**config.mk**
```make
export PLATFORM = ihp-sg13g2
export DESIGN_NAME = fib_seq_engine
export DESIGN_NICKNAME = d
export VERILOG_FILES = /design/src/rtl/fib_pkg.sv /design/src/rtl/fib_sat_add.sv /design/src/rtl/fib_seq_engine.sv
export SDC_FILE = /design/constraint.sdc
export NUM_CORES = 1
export LEC_CHECK = 0
export BUFFER_PORTS_ARGS = -buffer_cell sg13g2_buf_2
export CAP_MARGIN = 20
export CORE_MARGIN = 20
export CORE_UTILIZATION = 55
export DETAILED_ROUTE_END_ITERATION = 8
export GPL_TIMING_DRIVEN = 0
export PLACE_DENSITY = 0.77
export SKIP_LAST_GASP = 1
export SYNTH_ARGS = -nofsm -noshare
export SYNTH_HDL_FRONTEND = slang
export SYNTH_SLANG_ARGS = --single-unit
```
**constraint.sdc**
```tcl
create_clock -name clk -period 2.6 [get_ports clk]
set_clock_uncertainty 0.05 [all_clocks]
set_input_delay 0.39 -clock clk [delete_from_list [all_inputs] [get_ports clk]]
set_output_delay 0.39 -clock clk [all_outputs]
set_load 0.005 [all_outputs]
```
**src/rtl/fib_pkg.sv**
```systemverilog
// Shared types and seed constants for the Fibonacci/Lucas sequence engine.
package fib_pkg;

  typedef enum logic [1:0] {IDLE, WORK, DONE} fib_state_t;
  typedef enum logic {MODE_FIB, MODE_LUCAS} fib_mode_t;

  localparam int FIB_X0 = 0;
  localparam int FIB_X1 = 1;
  localparam int LUC_X0 = 2;
  localparam int LUC_X1 = 1;

endpackage

```
**src/rtl/fib_sat_add.sv**
```systemverilog
// One-step sequence adder: WIDTH+1 bit sum whose carry feeds a sticky overflow tag.
// In saturating builds, any overflow on either operand or on this sum pins the result to all-ones.
module fib_sat_add #(
  parameter int WIDTH    = 16,
  parameter int SATURATE = 0
) (
  input  logic [WIDTH-1:0] a,
  input  logic [WIDTH-1:0] b,
  input  logic             ovf_in,
  output logic [WIDTH-1:0] sum,
  output logic             ovf_out
);

  logic [WIDTH:0] full;

  assign full    = {1'b0, a} + {1'b0, b};
  assign ovf_out = full[WIDTH] | ovf_in;

  always_comb begin
    sum = full[WIDTH-1:0];
    if (SATURATE != 0 && ovf_out) sum = '1;
  end

endmodule

```
**src/rtl/fib_seq_engine.sv**
```systemverilog
// Computes element N of the Fibonacci or Lucas sequence, one addition per cycle.
// Request and response each use the same handshake rule, stated once below.
module fib_seq_engine
  import fib_pkg::*;
#(
  parameter int WIDTH    = 16,
  parameter int IDX_W    = 5,
  parameter int SATURATE = 0
) (
  input  logic             clk,
  input  logic             reset,
  input  logic             req_valid,
  output logic             req_ready,
  input  logic [IDX_W-1:0] req_idx,
  input  logic             req_mode,
  input  logic             abort,
  output logic             busy,
  output logic             resp_valid,
  input  logic             resp_ready,
  output logic [WIDTH-1:0] resp_value,
  output logic             resp_ovf,
  output logic [1:0]       dbg_state
);

  // Handshake rule: a transfer happens on a rising clk edge where valid && ready.
  // A producer keeps valid and its payload stable until the transfer completes.

  fib_state_t       state;
  fib_state_t       next_state;
  logic [WIDTH-1:0] a;
  logic [WIDTH-1:0] b;
  logic [IDX_W-1:0] ctr;
  logic             ovf_a;
  logic             ovf_b;
  logic [WIDTH-1:0] sum;
  logic             sum_ovf;
  logic             accept;
  logic             step;
  logic [WIDTH-1:0] seed_x0;
  logic [WIDTH-1:0] seed_x1;

  fib_sat_add #(
    .WIDTH   (WIDTH),
    .SATURATE(SATURATE)
  ) u_add (
    .a      (a),
    .b      (b),
    .ovf_in (ovf_a | ovf_b),
    .sum    (sum),
    .ovf_out(sum_ovf)
  );

  assign req_ready  = (state == IDLE) && !reset;
  assign busy       = (state == WORK);
  assign resp_valid = (state == DONE);
  assign resp_value = resp_valid ? a : '0;
  assign resp_ovf   = resp_valid & ovf_a;
  assign dbg_state  = state;

  assign accept = req_valid && req_ready;
  assign step   = (state == WORK) && !abort && (ctr != '0);

  always_comb begin
    seed_x0 = WIDTH'(FIB_X0);
    seed_x1 = WIDTH'(FIB_X1);
    if (fib_mode_t'(req_mode) == MODE_LUCAS) begin
      seed_x0 = WIDTH'(LUC_X0);
      seed_x1 = WIDTH'(LUC_X1);
    end
  end

  always_comb begin
    next_state = state;
    case (state)
      IDLE: if (accept) next_state = WORK;
      // abort outranks the finish transition so a cancelled job never responds
      WORK: begin
        if (abort)           next_state = IDLE;
        else if (ctr == '0)  next_state = DONE;
      end
      DONE: if (resp_ready) next_state = IDLE;
      default: next_state = IDLE;
    endcase
  end

  always_ff @(posedge clk) begin
    if (reset) begin
      state <= IDLE;
      a     <= '0;
      b     <= '0;
      ctr   <= '0;
      ovf_a <= 1'b0;
      ovf_b <= 1'b0;
    end else begin
      state <= next_state;
      if (accept) begin
        a     <= seed_x0;
        b     <= seed_x1;
        ctr   <= req_idx;
        ovf_a <= 1'b0;
        ovf_b <= 1'b0;
      end else if (step) begin
        // overflow tags shift with their values so X(N+1) never taints X(N)
        a     <= b;
        b     <= sum;
        ctr   <= ctr - 1'b1;
        ovf_a <= ovf_b;
        ovf_b <= sum_ovf;
      end
    end
  end

endmodule

```
==> impl_metrics.json, run 1 <==
{
  "outcome": "finished, final reports clean",
  "layout-drive-gt1-share_pct": 10.5,
  "cap_viol_max_count": 0,
  "wirelength_um": 9770,
  "worstPathCellList": "a21o_1 > a221oi_1 > nor4_1 > or4_1 > a22oi_1 > a21o_2 > a22oi_1 > nand4_1 > nand4_1",
  "r2r_cells": 9,
  "start_kind": "flip-flop",
  "synth_top_area_cell": "dfrbpq_1",
  "pwr-share-seq_pct": 70.7,
  "synth_area_leaders": "dfrbpq_1, a21oi_1, nand2_1",
  "hold_violations": 0,
  "routed_via_density": 5.69,
  "synth_cell_type_count": 31,
  "dr.pass1.iters": 4,
  "area_delta_synth_final_pct": 17.8,
  "regArea_sq_mm": 0.00201,
  "finalInstanceArea_sq_mm": 0.00567,
  "ys_warn_count": 1,
  "dpl.hpwl_um": 7580,
  "clkPwrFrac_pct": 23.8,
  "final_cells": 446,
  "nets": 452,
  "antenna_cells": 0,
  "vdd_drop_max_v": 0.00207,
  "cp.depth": 9,
  "die_w_um": 134,
  "drtIter0Drc": 156,
  "rsz0062_at_grt": "no",
  "initial_utilization_pct": 57.0,
  "grt_usage_pct": 7.85,
  "period_minus_slack_ps": 1950,
  "row_count": 24,
  "clockRootBuffer": "buf_4",
  "synth_ff_type": "dfrbpq_1",
  "n_tap_cell": 0,
  "gp_congestion": 0.515,
  "drc": 0,
  "overflow": 0,
  "drv_fanout": 0,
  "dp_cells": 430,
  "dieArea_sq_mm": 0.0178,
  "max_freq_mhz": 512,
  "swShare_pct": 16.8,
  "slowest_delay_ps": 260,
  "numCtsBuffers": 9,
  "syn_avg_cell_area_sq_um": 14.0,
  "p_leak_nw": 192,
  "antenna_found_initial": 0,
  "worstPathMaxFanout": 6,
  "synthesis.area_sq_mm": 0.00482,
  "synth_top_cells_by_count": "dfrbpq_1, nand2_1, a21oi_1",
  "postCtsHoldBufs": 0,
  "cts_tree": "done",
  "r2r_end": "b[15]",
  "wl_per_cell_um": 21.9,
  "postCtsSetupRepairBufs": 0,
  "post_cts_resized": 0,
  "critPathRequiredTime_ps": 2640,
  "crit_slowest_cell": "a221oi_1",
  "cp_num_buf_inv": 0,
  "p_comb_share_pct": 5.5,
  "die_y_um": 134,
  "cp_top_family": "compound AO/OA/AOI/OAI gates",
  "p_int_mw": 1.02,
  "ant_nets": 0,
  "hp-class": "reg -> reg",
  "setup-violations-final": 0,
  "insertion_delay_ps": 230,
  "critPathLaunch": "a[0]",
  "grt_pass1_vias": 2530,
  "grt_max_degree": 9,
  "whs_ps": 254,
  "r2r_start": "a[0]",
  "critPathKind": "reg -> reg",
  "fin_crit_sh_pct": 75.2,
  "vias": 2539,
  "portBuffers": 31,
  "ys_ff_latch": 41,
  "ios": 33,
  "multi_input_area_sq_mm": 0.00257,
  "cp-endpoint": "b[15]",
  "tns_ps": 0,
  "grt_pass1_wl_um": 15800,
  "clock-sinks": 41,
  "cts-htree-levels": 3,
  "p_switching_mw": 0.206,
  "core_sq_mm": 0.00845,
  "synth-seq-area-share_pct": 41.7,
  "nFillCells": 457,
  "r2r_slack_ps": 650,
  "synth_cells": 343,
  "endpoint_kind": "flip-flop",
  "final_max_slew_viol_count": 0,
  "p_per_area_mw_per_mm2": 216,
  "tightestPinTransition_ps": 281,
  "synth_top_area_share_pct": 41.7,
  "clk_pin_slew_ps": 40,
  "relSlewSlack_pct": 88.8,
  "dpl_cell_area_sq_mm": 0.00550,
  "crit_arrival_ps": 1990,
  "cts.path.max_buffers": 2
}
## state kept, by name (all words and copies together) (netlist names)
register   flops
ovf_a          1
ovf_b          1
dbg_state      2
b             16
a             16
ctr            5
## worst min-delay path by stage
| stage | from | endpoint | slack (ps) | cells after the start |
|---|---|---|---|---|
| floorplan | ctr[3] | ctr[3] | 230 | 2 |
| global placement | ctr[2] | ctr[2] | 240 | 2 |
| detailed placement | ctr[2] | ctr[2] | 240 | 2 |
| CTS | ctr[2] | ctr[2] | 250 | 2 |
| global route | req_idx[4] | ctr[4] | 270 | 3 |
| finish | ctr[2] | ctr[2] | 250 | 2 |
## per-stage QoR
step | util (%) | setup WS (ps) | power (mW)
2_1_floorplan | - | 970 | 0.917
4_1_cts | 67.1 | 670 | 1.23
6_report | 67.1 | 645 | 1.23
5_1_grt | 67.1 | 493 | 1.26
3_3_place_gp | 63.8 | 710 | 0.939
3_5_place_dp | 65.1 | 687 | 0.944
## layout by cell type (no fill, tap or decap), types with 19 or more instances in the layout
| cell | instances |
|---|---|
| tiehi | 41 |
| inv_1 | 24 |
| nand3_1 | 19 |
| nand2_1 | 41 |
| dfrbpq_1 | 41 |
| buf_1 | 29 |
| a21oi_1 | 40 |
| and2_1 | 28 |
| buf_2 | 32 |
| nor2_1 | 39 |
## per-layer routing
metal   vias to the layer above  wire length (um)  track usage, %  part of all wire, %
Metal5                        -                61               0                 0.62
Metal4                        5               495           0.134                  5.1
Metal3                       67              4280            11.8                   44
Metal2                     1106              4930            20.6                   51
Metal1                     1361                 -               -                    -
## tightest hold or removal path: stages, from the launching register on
cell	delay, ps
dfrbpq_1	190
a21oi_1	50
nor4_1	40
## cell families after synthesis
family,count (synthesis),share of synthesized area (%)
other,1,0.151
AOI/OAI and AO/OA,78,16.6
xor gates and xnor gates,20,6.03
buffers and inverters,33,4.86
muxes,2,0.754
and+or+nand+nor,168,29.9
DFF,41,41.7
## cell type report
class | count | area share, %
tie cells | 41 | 5.25
repair buffers | 47 | 7.01
clock inverters | 7 | 0.672
clock buffers | 9 | 2.30
inverters | 17 | 1.63
plain buffers | 16 | 2.50
multi-input cells | 268 | 45.2
flip-flops and latches | 41 | 35.4
## power groups by stage
stage | registers (mW) | logic (mW) | clock network, mW
global route | 0.867 | 0.0751 | 0.321
finish | 0.867 | 0.0674 | 0.291
floorplan | 0.877 | 0.0401 | 0
detailed placement | 0.878 | 0.0661 | 0
global placement | 0.878 | 0.0602 | 0
CTS | 0.866 | 0.0664 | 0.299
Power figures use the tool's default switching activity.
==> run 2, diff against run 1 <==
Settings changed: CORE_UTILIZATION 55 to 53, PLACE_DENSITY 0.77 to 0.78.
Clock period 2.6 ns to 1.62 ns, I/O delays scaled along.
==> run 2 against run 1 <==
  * The run now ends with negative setup slack unresolved
  * Total power is 62% higher
  * Sequential cell count did not move
  * Critical path depth increased by 3
  * Largest power group unchanged
  * Sequential share of layout area down 1.5 points
  * Global-route usage about the same
  * Count of clock-buffer cells in the layout unchanged
  * Die area up 2.6%
  * Highest routed layer unchanged
  * Clock power up 59%
  * Non-clock buffer count is 19 higher
  * Combinational power is 87% higher
  * Routed wire length increased by 4.4%
==> impl_metrics.json, run 2 (same netlist as run 1, synthesis figures left out) <==
{
  "finalInstanceArea_sq_mm": 0.00595,
  "p_per_area_mw_per_mm2": 333,
  "r2r_slack_ps": -100,
  "nets": 471,
  "antenna_found_initial": 0,
  "initial_utilization_pct": 55.9,
  "cap_viol_max_count": 0,
  "area_delta_synth_final_pct": 23.6,
  "ios": 33,
  "final_cells": 465,
  "slowest_delay_ps": 210,
  "n_tap_cell": 0,
  "dr.pass1.iters": 4,
  "vias": 2683,
  "rsz0062_at_grt": "yes",
  "numCtsBuffers": 9,
  "power_mw": 1.98,
  "crit_slowest_cell": "dfrbpq_2",
  "layout-drive-gt1-share_pct": 17.2,
  "drtIter0Drc": 187,
  "clock-sinks": 41,
  "overflow": 0,
  "grt_max_degree": 9,
  "grt_usage_pct": 7.80,
  "row_count": 24,
  "r2r_start": "a[0]",
  "r2r_cells": 12,
  "top_regs": "a x16, b x16, ctr x5",
  "fin_crit_sh_pct": 106,
  "cts.path.max_buffers": 2,
  "relSlewSlack_pct": 91.1,
  "final.setup.worst_slack_ps": -98.1,
  "worstPathMaxFanout": 4,
  "setup-violations-final": 7,
  "crit_arrival_ps": 1770,
  "critPathRequiredTime_ps": 1670,
  "outcome": "finished, violations left",
  "hold_violations": 0,
  "die_w_um": 135,
  "portBuffers": 31,
  "hp-class": "in -> reg",
  "endpoint_kind": "flip-flop",
  "wirelength_um": 10200,
  "drv_fanout": 0,
  "insertion_delay_ps": 230,
  "dpl.hpwl_um": 7540,
  "nFillCells": 429,
  "core_sq_mm": 0.00862,
  "vdd_drop_max_v": 0.00294,
  "antenna_cells": 0,
  "drc": 0,
  "clockRootBuffer": "buf_4",
  "final_common_cell": "buf_2",
  "worstPathCellList": "a21o_1 > a221oi_1 > buf_2 > nor4_2 > or4_1 > a22oi_1 > buf_2 > a21o_2 > a22oi_1 > buf_1 > nand2b_1 > a21oi_1",
  "grt_pass1_wl_um": 15900,
  "tightestPinTransition_ps": 223,
  "p_leak_nw": 195,
  "tns_ps": -402,
  "violations": "negative setup slack",
  "wl_per_cell_um": 21.9,
  "cts_tree": "done",
  "final_cell_mix": "buf_2, nand2_1, tiehi, a21oi_1, nor2_1",
  "start_kind": "flip-flop",
  "dp_cells": 430,
  "cts-htree-levels": 3,
  "cp-endpoint": "ovf_b",
  "clk_pin_slew_ps": 50,
  "grt_pass1_vias": 2585,
  "ant_nets": 0,
  "period_minus_slack_ps": 1720,
  "dpl_cell_area_sq_mm": 0.00550,
  "routed_via_density": 5.77,
  "die_y_um": 135,
  "gp_congestion": 0.508,
  "r2r_end": "ovf_b",
  "critPathLaunch": "a[0]",
  "critPathKind": "reg -> reg",
  "final_max_slew_viol_count": 0,
  "dieArea_sq_mm": 0.0183,
  "max_freq_mhz": 582,
  "postCtsHoldBufs": 0
}
[run 2: how the worst min path moves through the flow]
stage	from	end	depth (start not counted)
after floorplan	ctr[3]	ctr[3]	2
after global placement	ctr[4]	ctr[4]	2
after detailed placement	ctr[2]	ctr[2]	2
after CTS	req_idx[0]	ctr[0]	3
after global routing	req_idx[1]	ctr[1]	3
final	req_idx[0]	ctr[0]	3
[run 2: timing repair]
action,4_1_cts,5_1_grt
resized for setup,16,22
setup endpoints to repair,32,38
setup buffers,13,6
pin swaps,14,21
[run 2: worst max-delay path, delay by kind of cell (launching register included)]
kind / cells / cell delay (ps)
flip-flops: 1 / 210
AND/OR/NAND/NOR: 3 / 350
AO/OA/AOI/OAI: 6 / 650
buffers and inverters: 3 / 340
[run 2: layout make-up]
| cell class | count | area, sq um | share of cell area, % |
|---|---|---|---|
| multi-input cells | 268 | 2620 | 44.0 |
| clock buffers | 9 | 131 | 2.20 |
| plain buffers | 16 | 147 | 2.47 |
| repair buffers | 66 | 606 | 10.2 |
| clock inverters | 7 | 38.1 | 0.640 |
| flip-flops and latches | 41 | 2020 | 33.9 |
| tie cells | 41 | 298 | 5.00 |
| inverters | 17 | 92.5 | 1.55 |
[run 2: per-stage QoR]
stage	setup WS [ps]	hold WS, ps	utilization, %
6_report	-98.1	150	69.0
3_3_place_gp	-232	240	62.5
4_1_cts	-70.0	136	67.6
3_5_place_dp	-257	249	63.8
5_1_grt	-191	141	69.0
2_1_floorplan	-10.4	226	-
[run 2: report_power, final]
group	internal, mW	switching [mW]
registers	1.39	0.0105
logic	0.0477	0.0780
clock network	0.217	0.246
[run 2: routing by layer]
| layer | up-vias | global-route usage [%] | routed length, um | part of all wire, % |
|---|---|---|---|---|
| Metal1 | 1400 | - | - | - |
| Metal2 | 1201 | 19.9 | 5090 | 50 |
| Metal3 | 77 | 12.2 | 4500 | 44 |
| Metal4 | 5 | 0 | 515 | 5.1 |
| Metal5 | - | 0 | 86 | 0.84 |
